$ cat config.mk
export PLATFORM = asap7
export DESIGN_NAME = dffram_wb_ctrl_flat
export DESIGN_NICKNAME = d
export VERILOG_FILES = /design/src/rtl/dffram_wb_ctrl_if.sv /design/src/rtl/dffram_wb_ctrl.sv /design/src/flat_wrapper.sv
export SDC_FILE = /design/constraint.sdc
export NUM_CORES = 1
export LEC_CHECK = 0
export BUFFER_PORTS_ARGS = -buffer_cell BUFx2_ASAP7_75t_R
export CORE_MARGIN = 1.2
export CORE_UTILIZATION = 56
export CORNER = WC
export CTS_BUF_LIST = BUFx4_ASAP7_75t_R BUFx8_ASAP7_75t_R
export DETAILED_ROUTE_END_ITERATION = 16
export GPL_ROUTABILITY_DRIVEN = 0
export GPL_TIMING_DRIVEN = 0
export PLACE_DENSITY = 0.95
export SLEW_MARGIN = 25
export SYNTH_ARGS = -nofsm -noshare
export SYNTH_HDL_FRONTEND = slang
export SYNTH_SLANG_ARGS = --single-unit
$ cat constraint.sdc
# times in ps, capacitances in fF
create_clock -name CLK -period 487 [get_ports CLK]
set_input_delay 97.4 -clock CLK [delete_from_list [all_inputs] [get_ports CLK]]
set_output_delay 97.4 -clock CLK [all_outputs]
set_load 2 [all_outputs]
$ cat src/rtl/dffram_wb_ctrl_if.sv
// Wishbone Classic bus bundle for the DFFRAM controller.
// Slave side is the RAM controller, master side the interconnect.
interface dffram_wb_ctrl_if #(
   parameter int AW = 9,
   parameter int SW = 4
);
   logic              wb_cyc_i;
   logic              wb_stb_i;
   logic              wb_we_i;
   logic [SW-1:0]     wb_sel_i;
   logic [AW+1:0]     wb_adr_i;
   logic [8*SW-1:0]   wb_dat_i;
   logic [8*SW-1:0]   wb_dat_o;
   logic              wb_ack_o;

   modport slave (
      input  wb_cyc_i,
      input  wb_stb_i,
      input  wb_we_i,
      input  wb_sel_i,
      input  wb_adr_i,
      input  wb_dat_i,
      output wb_dat_o,
      output wb_ack_o
   );

   modport master (
      output wb_cyc_i,
      output wb_stb_i,
      output wb_we_i,
      output wb_sel_i,
      output wb_adr_i,
      output wb_dat_i,
      input  wb_dat_o,
      input  wb_ack_o
   );
endinterface

$ cat src/rtl/dffram_wb_ctrl.sv
// Wishbone Classic front-end for one 512x32 DFFRAM bank.
// Issues one registered RAM strobe per transfer, acks 3 cycles later.
module dffram_wb_ctrl #(
   parameter int AW = 9,
   parameter int SW = 4
) (
   input  logic              CLK,
   input  logic              RST,
   dffram_wb_ctrl_if.slave   wb,
   output logic              EN0,
   output logic [SW-1:0]     WE0,
   output logic [AW-1:0]     A0,
   output logic [8*SW-1:0]   Di0,
   input  logic [8*SW-1:0]   Do0
);
   localparam logic [1:0] IDLE    = 2'd0;
   localparam logic [1:0] ISSUE   = 2'd1;
   localparam logic [1:0] CAPTURE = 2'd2;
   localparam logic [1:0] ACK     = 2'd3;

   logic [1:0]        state_q, state_d;
   logic              en_q, en_d;
   logic [SW-1:0]     we_q, we_d;
   logic [AW-1:0]     a_q, a_d;
   logic [8*SW-1:0]   di_q, di_d;
   logic [8*SW-1:0]   dat_q, dat_d;
   logic              ack_q, ack_d;
   logic              rd_q, rd_d;
   logic              req;

   // byte offset never reaches the word-addressed RAM
   logic              unused_adr;
   assign unused_adr = ^wb.wb_adr_i[1:0];

   assign req = wb.wb_cyc_i & wb.wb_stb_i;

   // next-state: accept in IDLE, strobe once, capture, then ack
   always_comb begin
      state_d = state_q;
      en_d    = en_q;
      we_d    = we_q;
      a_d     = a_q;
      di_d    = di_q;
      dat_d   = dat_q;
      rd_d    = rd_q;
      ack_d   = 1'b0;
      unique case (state_q)
         IDLE: begin
            en_d = 1'b0;
            we_d = '0;
            if (req) begin
               a_d     = wb.wb_adr_i[AW+1:2];
               di_d    = wb.wb_dat_i;
               we_d    = wb.wb_we_i ? wb.wb_sel_i : '0;
               en_d    = 1'b1;
               rd_d    = ~wb.wb_we_i;
               state_d = ISSUE;
            end
         end
         ISSUE: begin
            en_d    = 1'b0;
            we_d    = '0;
            state_d = CAPTURE;
         end
         CAPTURE: begin
            if (rd_q) dat_d = Do0;
            if (wb.wb_cyc_i) begin
               ack_d   = 1'b1;
               state_d = ACK;
            end else begin
               state_d = IDLE;
            end
         end
         ACK: begin
            state_d = IDLE;
         end
         default: begin
            state_d = IDLE;
         end
      endcase
   end

   // state and output registers, reset wins over any request
   always_ff @(posedge CLK) begin
      if (RST) begin
         state_q <= IDLE;
         en_q    <= 1'b0;
         we_q    <= '0;
         a_q     <= '0;
         di_q    <= '0;
         dat_q   <= '0;
         ack_q   <= 1'b0;
         rd_q    <= 1'b0;
      end else begin
         state_q <= state_d;
         en_q    <= en_d;
         we_q    <= we_d;
         a_q     <= a_d;
         di_q    <= di_d;
         dat_q   <= dat_d;
         ack_q   <= ack_d;
         rd_q    <= rd_d;
      end
   end

   assign EN0         = en_q;
   assign WE0         = we_q;
   assign A0          = a_q;
   assign Di0         = di_q;
   assign wb.wb_dat_o = dat_q;
   assign wb.wb_ack_o = ack_q;
endmodule

$ cat src/flat_wrapper.sv
// flat-port wrapper written by rule: the top's interface ports become plain ports
module dffram_wb_ctrl_flat 
#(
   parameter int AW = 9,
   parameter int SW = 4
)
  (CLK, RST, EN0, WE0, A0, Di0, Do0, wb_wb_cyc_i, wb_wb_stb_i, wb_wb_we_i, wb_wb_sel_i, wb_wb_adr_i, wb_wb_dat_i, wb_wb_dat_o, wb_wb_ack_o);
  dffram_wb_ctrl_if #(.AW(AW), .SW(SW)) wb_i ();
  input  logic CLK;
  input  logic RST;
  output logic EN0;
  output logic [SW-1:0] WE0;
  output logic [AW-1:0] A0;
  output logic [8*SW-1:0] Di0;
  input  logic [8*SW-1:0] Do0;
  input wire logic [$bits(wb_i.wb_cyc_i)-1:0] wb_wb_cyc_i;
  input wire logic [$bits(wb_i.wb_stb_i)-1:0] wb_wb_stb_i;
  input wire logic [$bits(wb_i.wb_we_i)-1:0] wb_wb_we_i;
  input wire logic [$bits(wb_i.wb_sel_i)-1:0] wb_wb_sel_i;
  input wire logic [$bits(wb_i.wb_adr_i)-1:0] wb_wb_adr_i;
  input wire logic [$bits(wb_i.wb_dat_i)-1:0] wb_wb_dat_i;
  output wire logic [$bits(wb_i.wb_dat_o)-1:0] wb_wb_dat_o;
  output wire logic [$bits(wb_i.wb_ack_o)-1:0] wb_wb_ack_o;
  assign wb_i.wb_cyc_i = wb_wb_cyc_i;
  assign wb_i.wb_stb_i = wb_wb_stb_i;
  assign wb_i.wb_we_i = wb_wb_we_i;
  assign wb_i.wb_sel_i = wb_wb_sel_i;
  assign wb_i.wb_adr_i = wb_wb_adr_i;
  assign wb_i.wb_dat_i = wb_wb_dat_i;
  assign wb_wb_dat_o = wb_i.wb_dat_o;
  assign wb_wb_ack_o = wb_i.wb_ack_o;
  dffram_wb_ctrl #(.AW(AW), .SW(SW)) u_core (.CLK(CLK), .RST(RST), .wb(wb_i), .EN0(EN0), .WE0(WE0), .A0(A0), .Di0(Di0), .Do0(Do0));
endmodule
$ cat asap7_excerpts/config.mk
# From asap7/config.mk (excerpt)
# A value set with ?= is a default, which the design's own settings replace.
export DONT_USE_CELLS          = *x1p*_ASAP7* *xp*_ASAP7*
export DONT_USE_CELLS          += SDF* ICG*
export PLACE_DENSITY ?= 0.60
export MIN_ROUTING_LAYER       ?= M2
export MIN_CLK_ROUTING_LAYER   ?= M4
export MAX_ROUTING_LAYER       ?= M7
$ cat asap7_excerpts/tech.lef
# From asap7/lef/asap7_tech_1x_201209.lef (excerpt)
LAYER M1
  TYPE ROUTING ;
  DIRECTION VERTICAL ;
  PITCH 0.036 ;
  WIDTH 0.018 ;
END M1
LAYER M2
  TYPE ROUTING ;
  DIRECTION HORIZONTAL ;
  WIDTH 0.018 ;
  PITCH 0.045 0.036 ;
END M2
LAYER M3
  TYPE ROUTING ;
  DIRECTION VERTICAL ;
  PITCH 0.036 ;
  WIDTH 0.018 ;
END M3
LAYER M4
  TYPE ROUTING ;
  DIRECTION HORIZONTAL ;
  PITCH 0.048 ;
  WIDTH 0.024 ;
END M4
LAYER M5
  TYPE ROUTING ;
  DIRECTION VERTICAL ;
  PITCH 0.048 ;
  WIDTH 0.024 ;
END M5
LAYER M6
  TYPE ROUTING ;
  DIRECTION HORIZONTAL ;
  PITCH 0.064 ;
  WIDTH 0.032 ;
END M6
LAYER M7
  TYPE ROUTING ;
  DIRECTION VERTICAL ;
  PITCH 0.064 ;
  WIDTH 0.032 ;
  TYPE ROUTING ;
  DIRECTION VERTICAL ;
END M7
# From asap7/lef/asap7sc7p5t_28_R_1x_220121a.lef (excerpt)
SITE asap7sc7p5t
  CLASS CORE ;
  SIZE 0.054 BY 0.270 ;
END asap7sc7p5t
$ cat asap7_excerpts/setRC.tcl
# From asap7/setRC.tcl (excerpt)
# Resistance in kohm and capacitance in fF, per um of wire. Final timing uses extracted values instead.
set_layer_rc -layer M2 -resistance 4.62311E-02 -capacitance 1.84542E-01
set_layer_rc -layer M3 -resistance 3.63251E-02 -capacitance 1.53955E-01
set_layer_rc -layer M4 -resistance 2.03083E-02 -capacitance 1.89434E-01
set_layer_rc -layer M5 -resistance 1.93005E-02 -capacitance 1.71593E-01
set_layer_rc -layer M6 -resistance 1.18619E-02 -capacitance 1.76146E-01
set_layer_rc -layer M7 -resistance 1.25311E-02 -capacitance 1.47030E-01
set_wire_rc -signal -resistance 3.23151E-02 -capacitance 1.73323E-01
set_wire_rc -clock -resistance 5.13971E-02 -capacitance 1.44549E-01
$ cat asap7_excerpts/cells.lib
/* Parts of the Liberty data used for synthesis and timing (excerpt, values as in the source). It
   holds, for a selection of cell families, the type with the most total area after synthesis (run
   1). Some cells of the worst setup path after layout (run 1) are included. Some of that path's
   arcs have their delay table, in full. All files have the units and conditions of the first. Other
   cells, attributes and tables are omitted. */
/* asap7/lib/NLDM/asap7sc7p5t_INVBUF_RVT_SS_nldm_220122.lib.gz */
library (asap7sc7p5t_INVBUF_RVT_SS_nldm_211120) {
  delay_model : table_lookup;
  capacitive_load_unit (1,ff);
  leakage_power_unit : "1pW";
  time_unit : "1ps";
  voltage_unit : "1V";
  input_threshold_pct_fall : 50;
  input_threshold_pct_rise : 50;
  nom_temperature : 100;
  nom_voltage : 0.63;
  output_threshold_pct_fall : 50;
  output_threshold_pct_rise : 50;
  slew_lower_threshold_pct_fall : 10;
  slew_lower_threshold_pct_rise : 10;
  slew_upper_threshold_pct_fall : 90;
  slew_upper_threshold_pct_rise : 90;
  operating_conditions (PVT_0P63V_100C) {
    process : 1;
    temperature : 100;
    voltage : 0.63;
  }
  cell (BUFx6f_ASAP7_75t_R) {
    area : 0.1458;
    leakage_power () {
      value : 5657.71;
    }
    pin (Y) {
      direction : output;
      function : "A";
      max_capacitance : 184.32;
    }
    pin (A) {
      direction : input;
      capacitance : 1.11924;
    }
  }
  cell (INVx1_ASAP7_75t_R) {
    area : 0.04374;
    leakage_power () {
      value : 707.158;
    }
    pin (Y) {
      direction : output;
      function : "!A";
      max_capacitance : 46.08;
    }
    pin (A) {
      direction : input;
      capacitance : 0.578766;
    }
  }
}
/* asap7/lib/NLDM/asap7sc7p5t_OA_RVT_SS_nldm_211120.lib.gz */
library (asap7sc7p5t_OA_RVT_SS_nldm_211120) {
  lu_table_template (delay_template_7x7_x1) {
    variable_1 : input_net_transition;
    variable_2 : total_output_net_capacitance;
  }
  cell (OA211x2_ASAP7_75t_R) {
    area : 0.11664;
    leakage_power () {
      value : 2244.72;
    }
    pin (Y) {
      direction : output;
      function : "(A1 * B * C) + (A2 * B * C)";
      max_capacitance : 92.16;
      timing () {
        related_pin : "A2";
        timing_sense : positive_unate;
        timing_type : combinational;
        cell_rise (delay_template_7x7_x1) {
          index_1 ("5, 10, 20, 40, 80, 160, 320");
          index_2 ("1.44, 2.88, 5.76, 11.52, 23.04, 46.08, 92.16");
          values ( \
            "37.2844, 43.7591, 54.6589, 74.1348, 111.435, 185.298, 332.682", \
            "38.6386, 45.1171, 56.013, 75.4973, 112.799, 186.667, 334.032", \
            "41.541, 48.0157, 58.9054, 78.4, 115.705, 189.584, 336.954", \
            "47.8231, 54.2805, 65.1626, 84.6515, 121.968, 195.848, 343.224", \
            "58.3375, 64.9339, 75.8598, 95.3524, 132.721, 206.547, 353.871", \
            "72.3161, 79.0523, 90.2397, 109.89, 147.56, 221.516, 368.843", \
            "91.0032, 98.3797, 109.835, 129.669, 167.146, 241.379, 388.786" \
          );
        }
      }
    }
    pin (A1) {
      direction : input;
      capacitance : 0.452518;
    }
    pin (A2) {
      direction : input;
      capacitance : 0.481403;
    }
    pin (B) {
      direction : input;
      capacitance : 0.364942;
    }
    pin (C) {
      direction : input;
      capacitance : 0.375156;
    }
  }
}
/* asap7/lib/NLDM/asap7sc7p5t_SEQ_RVT_SS_nldm_220123.lib */
library (asap7sc7p5t_SEQ_RVT_SS_nldm_220123) {
  cell (DFFHQNx1_ASAP7_75t_R) {
    area : 0.2916;
    leakage_power () {
      value : 3148.24;
    }
    pin (QN) {
      direction : output;
      function : "IQN";
      max_capacitance : 46.08;
    }
    pin (CLK) {
      direction : input;
      capacitance : 0.446638;
    }
    pin (D) {
      direction : input;
      capacitance : 0.524726;
    }
    ff (IQN,IQNN) {
      clocked_on : "CLK";
      next_state : "!D";
    }
  }
}
/* asap7/lib/NLDM/asap7sc7p5t_SIMPLE_RVT_SS_nldm_211120.lib.gz */
library (asap7sc7p5t_SIMPLE_RVT_SS_nldm_211120) {
  lu_table_template (delay_template_7x7_x1) {
    variable_1 : input_net_transition;
    variable_2 : total_output_net_capacitance;
  }
  cell (AND3x1_ASAP7_75t_R) {
    area : 0.08748;
    pin (Y) {
      direction : output;
      function : "(A * B * C)";
      max_capacitance : 46.08;
      timing () {
        related_pin : "B";
        timing_sense : positive_unate;
        timing_type : combinational;
        cell_rise (delay_template_7x7_x1) {
          index_1 ("5, 10, 20, 40, 80, 160, 320");
          index_2 ("0.72, 1.44, 2.88, 5.76, 11.52, 23.04, 46.08");
          values ( \
            "33.6569, 39.564, 49.8215, 68.7837, 105.788, 179.452, 326.543", \
            "34.9345, 40.8306, 51.0762, 70.0418, 107.052, 180.686, 327.81", \
            "37.3614, 43.2361, 53.491, 72.458, 109.476, 183.121, 330.244", \
            "42.0792, 47.922, 58.1606, 77.1528, 114.174, 187.835, 334.959", \
            "49.7232, 55.8127, 66.2877, 85.4191, 122.484, 196.174, 343.306", \
            "61.1258, 67.4347, 78.0918, 97.4716, 134.817, 208.641, 355.692", \
            "77.8002, 84.6738, 95.8631, 115.464, 152.936, 227.205, 374.672" \
          );
        }
      }
    }
    pin (A) {
      direction : input;
      capacitance : 0.548668;
    }
    pin (B) {
      direction : input;
      capacitance : 0.511133;
    }
    pin (C) {
      direction : input;
      capacitance : 0.510343;
    }
  }
}
* Word-level counts from Yosys, hierarchy flattened
Index checks and enable logic that the tools add are counted.
** Word-level totals
- Register bits after elaboration :: 82
- RAM bits :: 0
- Bits in read-only memories :: 0
- Memories kept :: 0
- Bits of input ports :: 84
- Bits in latches :: 0
** Operators by class
- Equal/unequal tests :: 4
- Bitwise gates (word level) :: 3
- $lt $le $gt $ge :: 0
- Muxes and demuxes :: 9
- Reduce and logical (&&, ||, !) cells :: 5
- Shift-type cells :: 0
- Add/sub/neg operators :: 0
- Div/mod/pow operators :: 0
- Multiply operators :: 0
** Operators with widths (count)
- $mux 4 :: 2
- $pmux 2 s4 :: 1
- $pmux 4 s2 :: 1
- $eq 2x2->1 const B :: 2
- $mux 2 :: 2
- $reduce_and 2->1 :: 2
- $eq 2x1->1 const B :: 1
- $logic_not 2->1 :: 1
- $mux 1 :: 2
- $ne 2x1->1 const B :: 1
- $not 1->1 :: 2
- $pmux 1 s2 :: 1
- $reduce_bool 2->1 :: 1
- $reduce_or 2->1 :: 1
- $and 1x1->1 :: 1

* Logic depth before layout (Yosys ltp)
Gate-level depths: netlist (run 1).
- Depth in word-level cells :: 3
- Depth in mapped cells :: 6
- Gate-level depth less buffers :: 3

* Worst setup path after synthesis (run 1)
OpenSTA, ideal clock, no wires.
- Kind :: reg2reg
- From :: register u_core.state_q[0]
- To :: register u_core.di_q[10] (netlist: u_core.Di0[10])
- Cell stages (with the launch flop) :: 7
- Data arrival time :: 309.3 ps
- Setup slack :: 150.9 ps
- Period minus slack after synthesis :: 336.1 ps
- Path buffers :: 3
- Cells stage by stage :: DFFHQNx1 -> AND4x1 -> BUFx6f -> BUFx6f -> OR2x2 -> OA211x2 -> BUFx6f
** On the way
- Cells in the longest elaborated chain, start to end :: 2
** RTL lines
- start: declaration :: RTL line dffram_wb_ctrl.sv:21 : logic [1:0] state_q, state_d;
- start signal: assignment :: RTL line dffram_wb_ctrl.sv:95 : state_q <= state_d;
- $logic_not 2->1 :: RTL line dffram_wb_ctrl.sv:47 : unique case (state_q)
- $reduce_and 2->1 (no source line)
- end signal: assignment :: RTL line dffram_wb_ctrl.sv:99 : di_q <= di_d;
- end: declaration :: RTL line dffram_wb_ctrl.sv:25 : logic [8*SW-1:0] di_q, di_d;
Every way passes these cells.
A chain may end at the register's enable or synchronous reset.

* Worst setup path after layout (run 1)
- From :: register u_core.state_q[1]
- To :: register u_core.dat_q[28] (netlist: u_core.wb.wb_dat_o[28])
** On the way
- Cells in the longest elaborated chain, start to end :: 2
** RTL lines
- $eq 2x2->1 :: RTL line dffram_wb_ctrl.sv:47
- $reduce_and 2->1 (no source line)
- end signal: assignment :: RTL line dffram_wb_ctrl.sv:100 : dat_q <= dat_d;
- end: declaration :: RTL line dffram_wb_ctrl.sv:26 : logic [8*SW-1:0] dat_q, dat_d;
Every way passes these cells.

* Use of the excerpt's cells after synthesis (run 1)
** Cells by type
- DFFHQNx1 :: count 82, area of all instances 23.911 µm²
- OA211x2 :: count 74, area of all instances 8.631 µm²
- BUFx6f :: count 47, area of all instances 6.853 µm²
- INVx1 :: count 83, area of all instances 3.630 µm²
- AND3x1 :: count 1, area of all instances 0.087 µm²
- other types (15) :: count 151, area of all instances 13.035 µm²
- all cells :: count 438, area of all instances 56.148 µm²

* Worst setup path after layout (run 1), arc by arc
With extracted wires. A load is pins plus wire; the timer also models wire resistance, so a delay can differ from the table's value at that load.
** Start of the path
- Kind :: reg2reg
- Clock arrival at the launching flip-flop :: 90.9 ps
** Arcs
- DFFHQNx1 :: arc CLK->QN, edges rise->fall, wire delay to the input 0.0 ps, input transition 35.6 ps, fanout 2, load 1.89 fF, arc delay 92.0 ps
- BUFx6f :: arc A->Y, edges fall->fall, wire delay to the input 0.1 ps, input transition 45.6 ps, fanout 10, load 8.68 fF, arc delay 42.6 ps
- INVx4 :: arc A->Y, edges fall->rise, wire delay to the input 1.2 ps, input transition 24.5 ps, fanout 6, load 3.77 fF, arc delay 17.1 ps
- AND3x1 :: arc B->Y, edges rise->rise, wire delay to the input 0.2 ps, input transition 20.4 ps, fanout 5, load 3.25 fF, arc delay 55.8 ps
- BUFx2 :: arc A->Y, edges rise->rise, wire delay to the input 0.4 ps, input transition 56.4 ps, fanout 10, load 6.20 fF, arc delay 56.8 ps
- OA211x2 :: arc A2->Y, edges rise->rise, wire delay to the input 1.4 ps, input transition 52.3 ps, fanout 1, load 0.70 fF, arc delay 47.7 ps
- BUFx2 :: arc A->Y, edges rise->rise, wire delay to the input 0.1 ps, input transition 17.5 ps, fanout 1, load 0.65 fF, arc delay 26.1 ps
** End of the path
- Data arrival time :: 432.4 ps
- Required time :: 559.6 ps
- Setup slack :: 127.2 ps

==> results of run 1 <==
==> per-stage QoR <==
stage / power, mW / cell area (um2) / setup WS, ps
2_1_floorplan: 0.2268 / 56.15 / 150.9
3_3_place_gp: 0.2468 / 69.91 / 112.0
3_5_place_dp: 0.2481 / 69.91 / 109.6
4_1_cts: 0.3345 / 71.49 / 125.9
5_1_grt: 0.3418 / 71.49 / 113.9
6_report: 0.3329 / 71.49 / 127.2
==> registers in the layout, indices dropped and copies added (netlist names) <==
signal	count
u_core.EN0	1
u_core.wb.wb_dat_o	32
u_core.A0	9
u_core.rd_q	1
u_core.Di0	32
u_core.state_q	2
u_core.wb.wb_ack_o	1
u_core.WE0	4
==> report_power, final <==
part           internal (mW)  total (mW)  switching, mW
logic                 0.0439      0.0729         0.0281
registers              0.166       0.169        0.00231
clock network         0.0412      0.0913         0.0501
==> metal layers <==
layer	share of wire, %	routed length (um)	track usage (%)
M2	34	416	20.68
M3	44	534	18.34
M4	14	177	4.350
M5	8.0	98	4.972
M6	0	0	0
M7	0	0	0
==> placed cells by master, fill, tap and decap left out, types with 2 or more instances in the layout <==
master / n
BUFx6f_ASAP7_75t_R: 47
AO32x1_ASAP7_75t_R: 4
OR2x2_ASAP7_75t_R: 41
INVx1_ASAP7_75t_R: 83
BUFx2_ASAP7_75t_R: 216
NAND2x1_ASAP7_75t_R: 2
OA21x2_ASAP7_75t_R: 2
BUFx4_ASAP7_75t_R: 12
AND2x2_ASAP7_75t_R: 5
DFFHQNx1_ASAP7_75t_R: 82
INVx2_ASAP7_75t_R: 4
OR4x1_ASAP7_75t_R: 32
OA211x2_ASAP7_75t_R: 74
NOR2x1_ASAP7_75t_R: 2
==> cells by family (layout without fill, tap and decap cells) <==
logic type	Yosys count	after routing	share of synthesized area (%)
AOI/OAI and AO/OA	81	81	16.77
buffers and inverters	189	365	26.36
DFF	82	82	42.59
and+or+nand+nor	86	86	14.28
==> cell type report <==
cell class / instances / area (um2)
Sequential cell: 82 / 23.91
Buffer: 104 / 11.02
Tap cell: 72 / 2.100
Multi-Input combinational cell: 167 / 17.44
Inverter: 85 / 3.776
Clock buffer: 13 / 1.400
Clock inverter: 3 / 0.1750
Fill cell: 461 / 25.09
Timing Repair Buffer: 160 / 11.66
==> final timing paths <==
check        slack (ps)                     end  cells past startpoint               from
max                 127  u_core.wb.wb_dat_o[28]                      6  u_core.state_q[1]
max reg2reg         127  u_core.wb.wb_dat_o[28]                      6  u_core.state_q[1]
min reg2reg         109              u_core.EN0                      2         u_core.EN0
min                  22       u_core.state_q[0]                      2                RST
==> impl_table.tex, run 1 <==
\begin{tabular}{lr}
\hline
Metric & Value \\
\hline
\multicolumn{2}{l}{\textbf{Run status}} \\
\quad Status & completed \\
\multicolumn{2}{l}{\textbf{STA}} \\
\quad Achievable frequency & 2779 MHz \\
\quad Pin slew with the least headroom to its limit & 86.14 ps \\
\quad Worst setup skew after layout & 5.072 ps \\
\quad Clock period minus worst slack & 359.8 ps \\
\quad Endpoints failing setup & 0 \\
\quad Worst hold slack & 21.72 ps \\
\quad Relative max-transition margin & 73.08\% \\
\quad Final hold violation count & 0 \\
\quad Max Slew Vio Count & 0 \\
\quad Portion of the clock cycle consumed by the worst path in the final layout & 73.88\% \\
\quad Setup repair after global routing missed its margin & no \\
\quad Sum Neg Setup Slack & 0 ps \\
\multicolumn{2}{l}{\textbf{Critical path}} \\
\quad Crit-path leading delay family & buffers and inverters \\
\quad Critical Setup Path Class & reg2reg \\
\quad CP startpoint kind & flop \\
\quad CP max FO & 10 \\
\quad Ordered cell list for the critical path & BUFx6f, INVx4, AND3x1, BUFx2, OA211x2, BUFx2 \\
\quad Critical path data arrival time & 432 ps \\
\quad Capturing element type of the critical path & flop \\
\quad Slowest cell on the critical path & DFFHQNx1\_ASAP7\_75t\_R \\
\quad Buf+Inv Stages, Crit Path & 4 \\
\quad Slowest cell delay on critical path & 92 ps \\
\quad Data required time of the worst path & 560 ps \\
\quad Most prevalent standard cell on the critical path & BUFx2\_ASAP7\_75t\_R \\
\multicolumn{2}{l}{\textbf{Clock network}} \\
\quad Clock slew at the register clock pins of the worst setup and hold paths & 36 ps \\
\quad Number of hold-repair buffers added at the cts stage & 0 \\
\quad Clock tree from TritonCTS & built \\
\quad Cts bufs inserted & 9 \\
\quad Skew-Pair Late Insertion Delay & 91 ps \\
\quad CTS sink count & 82 \\
\quad H-Tree Depth & 3 \\
\quad PostCTS Resize Cnt & 0 \\
\quad Maximum count of clock buffers along a single path & 2 \\
\quad Post-CTS Setup Repair Bufs & 0 \\
\quad Clock root cell & BUFx4\_ASAP7\_75t\_R \\
\multicolumn{2}{l}{\textbf{Placement}} \\
\quad Number of buffer cells added on primary ports & 160 \\
\quad HPWL reported at the end of detailed placement & 986.6 um \\
\quad Instance count after placement with tap cells included & 670 \\
\multicolumn{2}{l}{\textbf{Drt}} \\
\quad Number of DRC violations after detailed routing & 0 \\
\quad Average routed wire per standard cell & 1.789 um \\
\quad DRC violation total after the first TritonRoute iteration & 91 \\
\quad Vias & 4,146 \\
\quad Vias per cell & 6.044 \\
\quad Iteration count of the initial detailed-routing pass & 4 \\
\quad Antenna-violating nets left & 0 \\
\quad Detailed Route WL & 1.227 mm \\
\multicolumn{2}{l}{\textbf{Floorplanning}} \\
\quad Chip Height & 12.41 um \\
\quad Area of the die & 154.1 um2 \\
\quad Core outline area & 96.58 um2 \\
\quad Number of top-level design ports & 163 \\
\quad Number of cell rows & 36 \\
\quad Chip width & 12.41 um \\
\quad Initial standard-cell utilization of the core & 58.14\% \\
\multicolumn{2}{l}{\textbf{Power and ir drop}} \\
\quad Maximum vdd ir drop & 2.067 mV \\
\quad Power density relative to cell area & 4657 nW/um2 \\
\quad Leakage power of the design & 1131 nW \\
\multicolumn{2}{l}{\textbf{Cells and area}} \\
\quad Nets & 693 \\
\quad Utilization of the core after routing & 74.02\% \\
\quad Layout cell share with drive strength beyond 1 & 65.96\% \\
\quad Filler-free cell count of the finished design & 686 \\
\quad Area Growth Syn to Fin & 27.32\% \\
\quad Number of inserted diodes & 0 \\
\multicolumn{2}{l}{\textbf{Synthesis}} \\
\quad Average cell area after synthesis & 0.1282 um2 \\
\quad Count of unique library cells instantiated by Yosys & 20 \\
\quad Sequential-to-total area share from yosys stat & 42.59\% \\
\quad Area leader, netlist & DFFHQNx1\_ASAP7\_75t\_R \\
\quad Synth cell count leaders & INVx1\_ASAP7\_75t\_R, DFFHQNx1\_ASAP7\_75t\_R, OA211x2\_ASAP7\_75t\_R \\
\quad Most common cell in the netlist & INVx1\_ASAP7\_75t\_R \\
\quad Share of async-settable or async-resettable flops after synthesis & 0\% \\
\quad Biggest area contributors in the synthesized netlist & DFFHQNx1\_ASAP7\_75t\_R, OA211x2\_ASAP7\_75t\_R, BUFx6f\_ASAP7\_75t\_R \\
\quad Count of state elements after synthesis & 82 \\
\quad Netlist Area Pre-Place & 56.15 um2 \\
\quad Predominant post-synthesis flop cell & DFFHQNx1\_ASAP7\_75t\_R \\
\quad Post-Synthesis Cells & 438 \\
\quad Total number of yosys warnings & 1 \\
\quad Mapped Nets & 522 \\
\quad Top cell type's share of synthesized area & 42.59\% \\
\multicolumn{2}{l}{\textbf{Global route}} \\
\quad Global Route Usage Sum & 9.795\% \\
\quad Via count of the first global-routing pass & 4,280 \\
\quad Leftover overflow at the end of global routing & 0 \\
\quad Maximum number of pins on one net before global-route repair & 13 \\
\quad First-pass GRT wire length & 1.946 mm \\
\multicolumn{2}{l}{\textbf{Worst hold path}} \\
\quad Worst Hold Class & in2reg \\
\multicolumn{2}{l}{\textbf{Job}} \\
\quad Maximum Capacitance Violations & 0 \\
\hline
\end{tabular}
(Power assumes the default switching activity.)
==> run 2: changes to the inputs <==
CORE_UTILIZATION = 52   (was 56)
PLACE_DENSITY = 0.92   (was 0.95)
clock period = 335 ps   (was 487 ps; I/O delays follow)
==> impl_table.tex, run 2 (synthesis gave the netlist of run 1 again) <==
\begin{tabular}{lr}
\hline
Metric & Value \\
\hline
\multicolumn{2}{l}{\textbf{STA}} \\
\quad Clock period minus worst slack & 343.4 ps (-16.37 ps) \\
\quad Achievable frequency & 2912 MHz (+4.8\%) \\
\quad Setup repair after global routing missed its margin & yes \\
\quad Sum Neg Setup Slack & -314.6 ps (-314.6 ps) \\
\quad Worst setup skew after layout & 4.954 ps (-0.1182 ps) \\
\quad Portion of the clock cycle consumed by the worst path in the final layout & 102.5\% (+29 points) \\
\quad Max Slew Vio Count & 0 (unchanged) \\
\quad Final hold violation count & 0 (unchanged) \\
\quad Pin slew with the least headroom to its limit & 90.02 ps (+3.873 ps) \\
\quad Endpoints failing setup & 58 (+58) \\
\quad Worst setup slack after layout & -8.442 ps (-135.6 ps) \\
\quad Relative max-transition margin & 71.87\% (-1.2 points) \\
\multicolumn{2}{l}{\textbf{Critical path}} \\
\quad Endpoint of the most critical register-to-register path & u\_core.Di0[8] \\
\quad Buf+Inv Stages, Crit Path & 3 (-1) \\
\quad Slowest cell on the critical path & DFFHQNx1\_ASAP7\_75t\_R \\
\quad CP startpoint kind & flop \\
\quad Data required time of the worst path & 426 ps (-134 ps) \\
\quad Count of cells along the worst register-to-register path & 6 (unchanged) \\
\quad CP max FO & 10 (unchanged) \\
\quad Capturing element type of the critical path & flop \\
\quad Ordered cell list for the critical path & BUFx3, NAND2x2, OR3x2, BUFx6f, OA211x2, BUFx6f \\
\quad Worst flop-to-flop path startpoint & u\_core.state\_q[0] \\
\quad Most prevalent standard cell on the critical path & BUFx6f\_ASAP7\_75t\_R \\
\quad Crit-path leading delay family & buffers and inverters \\
\quad Slowest cell delay on critical path & 86 ps (-6 ps) \\
\quad Register-to-Register Setup Slack & -8 ps (-136 ps) \\
\quad Critical Setup Path Class & reg2reg \\
\quad Critical path data arrival time & 434 ps (+2 ps) \\
\multicolumn{2}{l}{\textbf{Power and ir drop}} \\
\quad Maximum vdd ir drop & 3.669 mV (+78\%) \\
\quad Relative contribution of sequential cells to total power & 50.6\% (about the same) \\
\quad Switching share of total power & 25.12\% (+0.95 points) \\
\quad Internal & 0.3616 mW (+44\%) \\
\quad Fraction of power consumed by combinational cells & 22.4\% (+0.5 points) \\
\quad Net switching power of the design & 0.1217 mW (+51\%) \\
\quad Leakage power of the design & 1167 nW (+3.1\%) \\
\quad Power density relative to cell area & 6677 nW/um2 (+43\%) \\
\quad Power after layout & 0.4844 mW (+46\%) \\
\quad Power share of the clock group & 27.0\% (-0.4 points) \\
\multicolumn{2}{l}{\textbf{Cells and area}} \\
\quad Sequential Area & 23.91 um2 (unchanged) \\
\quad Most frequent cells in the layout & BUFx2\_ASAP7\_75t\_R, INVx1\_ASAP7\_75t\_R, DFFHQNx1\_ASAP7\_75t\_R, OA211x2\_ASAP7\_75t\_R, BUFx6f\_ASAP7\_75t\_R \\
\quad Area taken by multi-input logic gates & 17.53 um2 (+0.50\%) \\
\quad Layout cell share with drive strength beyond 1 & 66.72\% (+0.76 points) \\
\quad Number of inserted diodes & 0 (unchanged) \\
\quad Final Instance Area & 72.55 um2 (+1.5\%) \\
\quad Most frequent standard cell in the layout excluding fill and tap cells & BUFx2\_ASAP7\_75t\_R \\
\quad Filler-free cell count of the finished design & 693 (+1.0\%) \\
\quad Nets & 698 (+0.72\%) \\
\quad Utilization of the core after routing & 70.41\% (-3.6 points) \\
\quad Number of fill cells & 488 (+5.9\%) \\
\quad Area Growth Syn to Fin & 29.21\% \\
\multicolumn{2}{l}{\textbf{Clock network}} \\
\quad Cts bufs inserted & 9 (unchanged) \\
\quad CTS sink count & 82 (unchanged) \\
\quad Skew-Pair Late Insertion Delay & 91 ps (about the same) \\
\quad Maximum count of clock buffers along a single path & 2 (unchanged) \\
\quad Clock slew at the register clock pins of the worst setup and hold paths & 37 ps (about the same) \\
\quad Clock root cell & BUFx4\_ASAP7\_75t\_R \\
\quad Clock tree from TritonCTS & built \\
\quad H-Tree Depth & 3 (unchanged) \\
\multicolumn{2}{l}{\textbf{Placement}} \\
\quad HPWL reported at the end of detailed placement & 989.7 um (+0.31\%) \\
\quad Cell area after placement & 69.97 um2 (about the same) \\
\quad Instance count after placement with tap cells included & 672 (+0.30\%) \\
\quad Number of buffer cells added on primary ports & 160 (unchanged) \\
\multicolumn{2}{l}{\textbf{Run status}} \\
\quad Status & finished, violations left \\
\quad Violations in the final reports & setup timing \\
\multicolumn{2}{l}{\textbf{Drt}} \\
\quad Detailed Route WL & 1.266 mm (+3.2\%) \\
\quad Iteration count of the initial detailed-routing pass & 3 (-1) \\
\quad DRC violation total after the first TritonRoute iteration & 126 (+38\%) \\
\quad Number of DRC violations after detailed routing & 0 (unchanged) \\
\quad Average routed wire per standard cell & 1.827 um (+2.1\%) \\
\quad Vias per cell & 6.244 (+3.3\%) \\
\quad Vias & 4,327 (+4.4\%) \\
\quad Antenna-violating nets left & 0 (unchanged) \\
\multicolumn{2}{l}{\textbf{Floorplanning}} \\
\quad Chip Height & 12.79 um (+3.0\%) \\
\quad Number of cell rows & 37 (+2.8\%) \\
\quad Area of the die & 163.6 um2 (+6.2\%) \\
\quad Number of top-level design ports & 163 (unchanged) \\
\quad Initial standard-cell utilization of the core & 54.49\% (-3.6 points) \\
\quad Chip width & 12.79 um (+3.0\%) \\
\quad Core outline area & 103.0 um2 (+6.7\%) \\
\multicolumn{2}{l}{\textbf{Global route}} \\
\quad Global Route Usage Sum & 9.437\% (-0.36 points) \\
\quad Via count of the first global-routing pass & 4,276 (-0.093\%) \\
\quad Maximum number of pins on one net before global-route repair & 14 (+1) \\
\quad First-pass GRT wire length & 2.009 mm (+3.2\%) \\
\quad Leftover overflow at the end of global routing & 0 (unchanged) \\
\multicolumn{2}{l}{\textbf{Job}} \\
\quad Maximum Capacitance Violations & 0 (unchanged) \\
\multicolumn{2}{l}{\textbf{Worst hold path}} \\
\quad Number of cells traversed by the worst hold path & 3 (+1) \\
\quad Hold endpoint & u\_core.state\_q[0] \\
\quad Start point of the worst hold path & RST \\
\quad Worst Hold Class & in2reg \\
\hline
\end{tabular}
[run 2: cell type report]
type / count / area share, %
Tap cell: 74 / 2.974
Buffer: 104 / 15.68
Sequential cell: 82 / 32.96
Clock buffer: 11 / 1.648
Inverter: 85 / 5.225
Clock inverter: 5 / 0.4823
Multi-Input combinational cell: 167 / 24.16
Timing Repair Buffer: 165 / 16.88
[run 2: power by group through the flow]
stage	combinational [mW]	clock (mW)	sequential, mW
2_1_floorplan	0.0754	0	0.254
3_3_place_gp	0.104	0	0.254
3_5_place_dp	0.106	0	0.254
4_1_cts	0.108	0.132	0.245
5_1_grt	0.113	0.139	0.245
6_report	0.108	0.131	0.245
[run 2: worst max-delay path by stage]
stage	end	start	cells after the start	slack, ps
finish	u_core.Di0[8]	u_core.state_q[0]	6	-8
detailed placement	u_core.wb.wb_dat_o[4]	u_core.state_q[1]	6	-26
global placement	u_core.Di0[16]	u_core.state_q[0]	6	-20
floorplan	u_core.Di0[10]	u_core.state_q[0]	6	-0.7
global route	u_core.Di0[14]	u_core.state_q[0]	6	-17
CTS	u_core.A0[4]	u_core.state_q[1]	6	-9
[run 2: routing by layer]
layer | track usage [%] | share of wire, % | routed length [um]
M2 | 20.57 | 38 | 483
M4 | 4.595 | 13 | 159
M3 | 17.25 | 43 | 545
M7 | 0 | 0 | 0
M6 | 0 | 0 | 0
M5 | 4.182 | 6.2 | 78
[run 2: worst min-delay path, stage by stage]
cell and delay [ps]:
BUFx2_ASAP7_75t_R 19, BUFx2_ASAP7_75t_R 29, OAI21x1_ASAP7_75t_R 13
[run 2: timing repair]
action	4_1_cts	5_1_grt
endpoints found under the hold margin	1	0
endpoints found under the setup margin	70	70
cloned	0	0
pin swaps	14	4
hold buffers	1	0
setup buffers	3	1
gates resized for setup	13	6
[run 2: per-stage QoR]
stage                     setup slack (ps)  hold slack (ps)
final                               -8.442            13.38
after global routing                -16.65            9.698
after CTS                           -9.492            10.76
after detailed placement            -26.42            91.31
after global placement              -20.46            90.29
after floorplan                    -0.7498            61.24
==> run 3: changes to the inputs <==
CELL_PAD_IN_SITES_DETAIL_PLACEMENT = 1   (was default)
CELL_PAD_IN_SITES_GLOBAL_PLACEMENT = 2   (was default)
CORE_UTILIZATION = 32   (was 52)
PLACE_DENSITY = 0.93   (was 0.92)
==> impl_table.tex, run 3 (synthesis gave the netlist of run 1 again) <==
\begin{tabular}{lr}
\hline
Metric & Value \\
\hline
\multicolumn{2}{l}{\textbf{Placement}} \\
\quad Cell area after placement & 70.61 um2 (+0.92\%) \\
\quad HPWL reported at the end of detailed placement & 1.163 mm (+17\%) \\
\quad Post-Place Worst Slack & -30.76 ps (-4.335 ps) \\
\quad Number of buffer cells added on primary ports & 160 (unchanged) \\
\multicolumn{2}{l}{\textbf{Cells and area}} \\
\quad Area Growth Syn to Fin & 27.84\% \\
\quad Layout cell share with drive strength beyond 1 & 65.89\% (-0.83 points) \\
\quad Final Instance Area & 71.78 um2 (-1.1\%) \\
\quad Most frequent standard cell in the layout excluding fill and tap cells & BUFx2\_ASAP7\_75t\_R \\
\quad Most frequent cells in the layout & BUFx2\_ASAP7\_75t\_R, INVx1\_ASAP7\_75t\_R, DFFHQNx1\_ASAP7\_75t\_R, OA211x2\_ASAP7\_75t\_R, OR2x2\_ASAP7\_75t\_R \\
\quad Number of inserted diodes & 0 (unchanged) \\
\quad Nets & 683 (-2.1\%) \\
\quad Utilization of the core after routing & 42.03\% (-28 points) \\
\multicolumn{2}{l}{\textbf{Floorplanning}} \\
\quad Area of the die & 244.8 um2 (+50\%) \\
\quad Chip Height & 15.65 um (+22\%) \\
\quad Number of top-level design ports & 163 (unchanged) \\
\quad Chip width & 15.65 um (+22\%) \\
\quad Initial standard-cell utilization of the core & 32.88\% (-22 points) \\
\quad Number of cell rows & 48 (+30\%) \\
\quad Core outline area & 170.8 um2 (+66\%) \\
\multicolumn{2}{l}{\textbf{STA}} \\
\quad Portion of the clock cycle consumed by the worst path in the final layout & 101.8\% (-0.75 points) \\
\quad Clock period minus worst slack & 340.9 ps (-2.502 ps) \\
\quad Relative max-transition margin & 67.14\% (-4.7 points) \\
\quad Max Slew Vio Count & 0 (unchanged) \\
\quad Setup repair after global routing missed its margin & yes \\
\quad Pin slew with the least headroom to its limit & 105.1 ps (+15.13 ps) \\
\quad Endpoints failing setup & 38 (-34\%) \\
\quad Achievable frequency & 2933 MHz (+0.73\%) \\
\quad Final hold violation count & 0 (unchanged) \\
\quad Sum Neg Setup Slack & -113.6 ps (+201.0 ps) \\
\quad Worst setup skew after layout & 6.068 ps (+1.115 ps) \\
\quad Worst setup slack after layout & -5.939 ps (+2.502 ps) \\
\multicolumn{2}{l}{\textbf{Clock network}} \\
\quad Clock slew at the register clock pins of the worst setup and hold paths & 37 ps (about the same) \\
\quad Cts bufs inserted & 9 (unchanged) \\
\quad Clock root cell & BUFx4\_ASAP7\_75t\_R \\
\quad Clock tree from TritonCTS & built \\
\quad H-Tree Depth & 3 (unchanged) \\
\quad Skew-Pair Late Insertion Delay & 94 ps (+2 ps) \\
\quad CTS sink count & 82 (unchanged) \\
\quad Maximum count of clock buffers along a single path & 2 (unchanged) \\
\multicolumn{2}{l}{\textbf{Critical path}} \\
\quad Count of cells along the worst register-to-register path & 6 (unchanged) \\
\quad CP startpoint kind & flop \\
\quad Critical path data arrival time & 436 ps (about the same) \\
\quad CP max FO & 5 (-5) \\
\quad Data required time of the worst path & 430 ps (+4 ps) \\
\quad Critical Setup Path Class & reg2reg \\
\quad Capturing element type of the critical path & flop \\
\multicolumn{2}{l}{\textbf{Worst hold path}} \\
\quad Worst Hold Class & in2reg \\
\quad Number of cells traversed by the worst hold path & 3 (unchanged) \\
\multicolumn{2}{l}{\textbf{Power and ir drop}} \\
\quad Fraction of power consumed by combinational cells & 20.5\% (-1.9 points) \\
\quad Maximum vdd ir drop & 2.303 mV (-37\%) \\
\quad Net switching power of the design & 0.1199 mW (-1.4\%) \\
\quad Relative contribution of sequential cells to total power & 48.9\% (-1.7 points) \\
\quad Power share of the clock group & 30.6\% (+3.6 points) \\
\quad Internal & 0.3795 mW (+5.0\%) \\
\quad Power after layout & 0.5005 mW (+3.3\%) \\
\quad Power density relative to cell area & 6973 nW/um2 (+4.4\%) \\
\quad Switching share of total power & 23.96\% (-1.2 points) \\
\quad Leakage power of the design & 1107 nW (-5.1\%) \\
\multicolumn{2}{l}{\textbf{Global route}} \\
\quad Global Route Usage Sum & 7.369\% (-2.1 points) \\
\quad Leftover overflow at the end of global routing & 0 (unchanged) \\
\quad Via count of the first global-routing pass & 4,429 (+3.6\%) \\
\quad First-pass GRT wire length & 2.276 mm (+13\%) \\
\quad Maximum number of pins on one net before global-route repair & 13 (-1) \\
\multicolumn{2}{l}{\textbf{Drt}} \\
\quad Vias & 4,227 (-2.3\%) \\
\quad Iteration count of the initial detailed-routing pass & 4 (+1) \\
\quad DRC violation total after the first TritonRoute iteration & 60 (-52\%) \\
\quad Number of DRC violations after detailed routing & 0 (unchanged) \\
\quad Vias per cell & 6.039 (-3.3\%) \\
\quad Antenna-violating nets left & 0 (unchanged) \\
\quad Detailed Route WL & 1.519 mm (+20\%) \\
\quad Average routed wire per standard cell & 2.170 um (+19\%) \\
\multicolumn{2}{l}{\textbf{Job}} \\
\quad Maximum Capacitance Violations & 0 (unchanged) \\
\multicolumn{2}{l}{\textbf{Run status}} \\
\quad Violations in the final reports & setup timing \\
\quad Status & finished, violations left \\
\hline
\end{tabular}
run 3: area by class of cell:
cell class                 count  area (um2)
buffer                        70       7.582
clock buffer                  15       1.823
sequential                    82       23.91
inverter                      85       3.805
fill                        1155       98.98
clock inverter                 1     0.07290
timing repair buffer         183       14.06
tap                           96       2.799
multi-input combinational    168       17.73
run 3: through the flow:
step	hold WS (ps)	std cells
after CTS	7.599	720
after global routing	3.603	700
after detailed placement	91.68	694
final	11.57	700
after floorplan	61.24	438
after global placement	90.86	694
run 3: worst max-delay path, cell delays in order (launching register included):
cell                  delay, ps
DFFHQNx1_ASAP7_75t_R         94
BUFx6f_ASAP7_75t_R           37
NAND2x2_ASAP7_75t_R          16
OR3x2_ASAP7_75t_R            71
BUFx3_ASAP7_75t_R            43
OA211x2_ASAP7_75t_R          51
BUFx6f_ASAP7_75t_R           27
run 3: routing by layer:
layer / vias up / wire [um] / global-route usage (%)
M6: 0 / 0 / 0
M2: 2217 / 611 / 15.22
M1: 1684 / - / -
M4: 84 / 136 / 3.738
M5: 0 / 83 / 2.488
M3: 242 / 687 / 14.53
M7: - / 0 / 0
run 3: path summary, 6_finish.rpt:
check                    start                end  slack (ps)
max reg2reg  u_core.state_q[0]     u_core.Di0[27]          -6
min                        RST  u_core.state_q[0]          12
min reg2reg         u_core.EN0         u_core.EN0         110
max          u_core.state_q[0]     u_core.Di0[27]          -6
run 3: timing repair:
item                                   CTS  global route
setup endpoints to repair               73            71
setup buffers                            9             5
hold buffers                             1             0
pin swaps                                4            28
gates resized for setup                 19            36
gates cloned                             1             8
endpoints found under the hold margin    1             0
run 3: power by group through the flow:
stage | clock, mW | combinational, mW | sequential (mW)
6_report | 0.153 | 0.103 | 0.245
5_1_grt | 0.164 | 0.108 | 0.245
4_1_cts | 0.157 | 0.112 | 0.245
3_5_place_dp | 0 | 0.107 | 0.254
3_3_place_gp | 0 | 0.106 | 0.254
2_1_floorplan | 0 | 0.0754 | 0.254
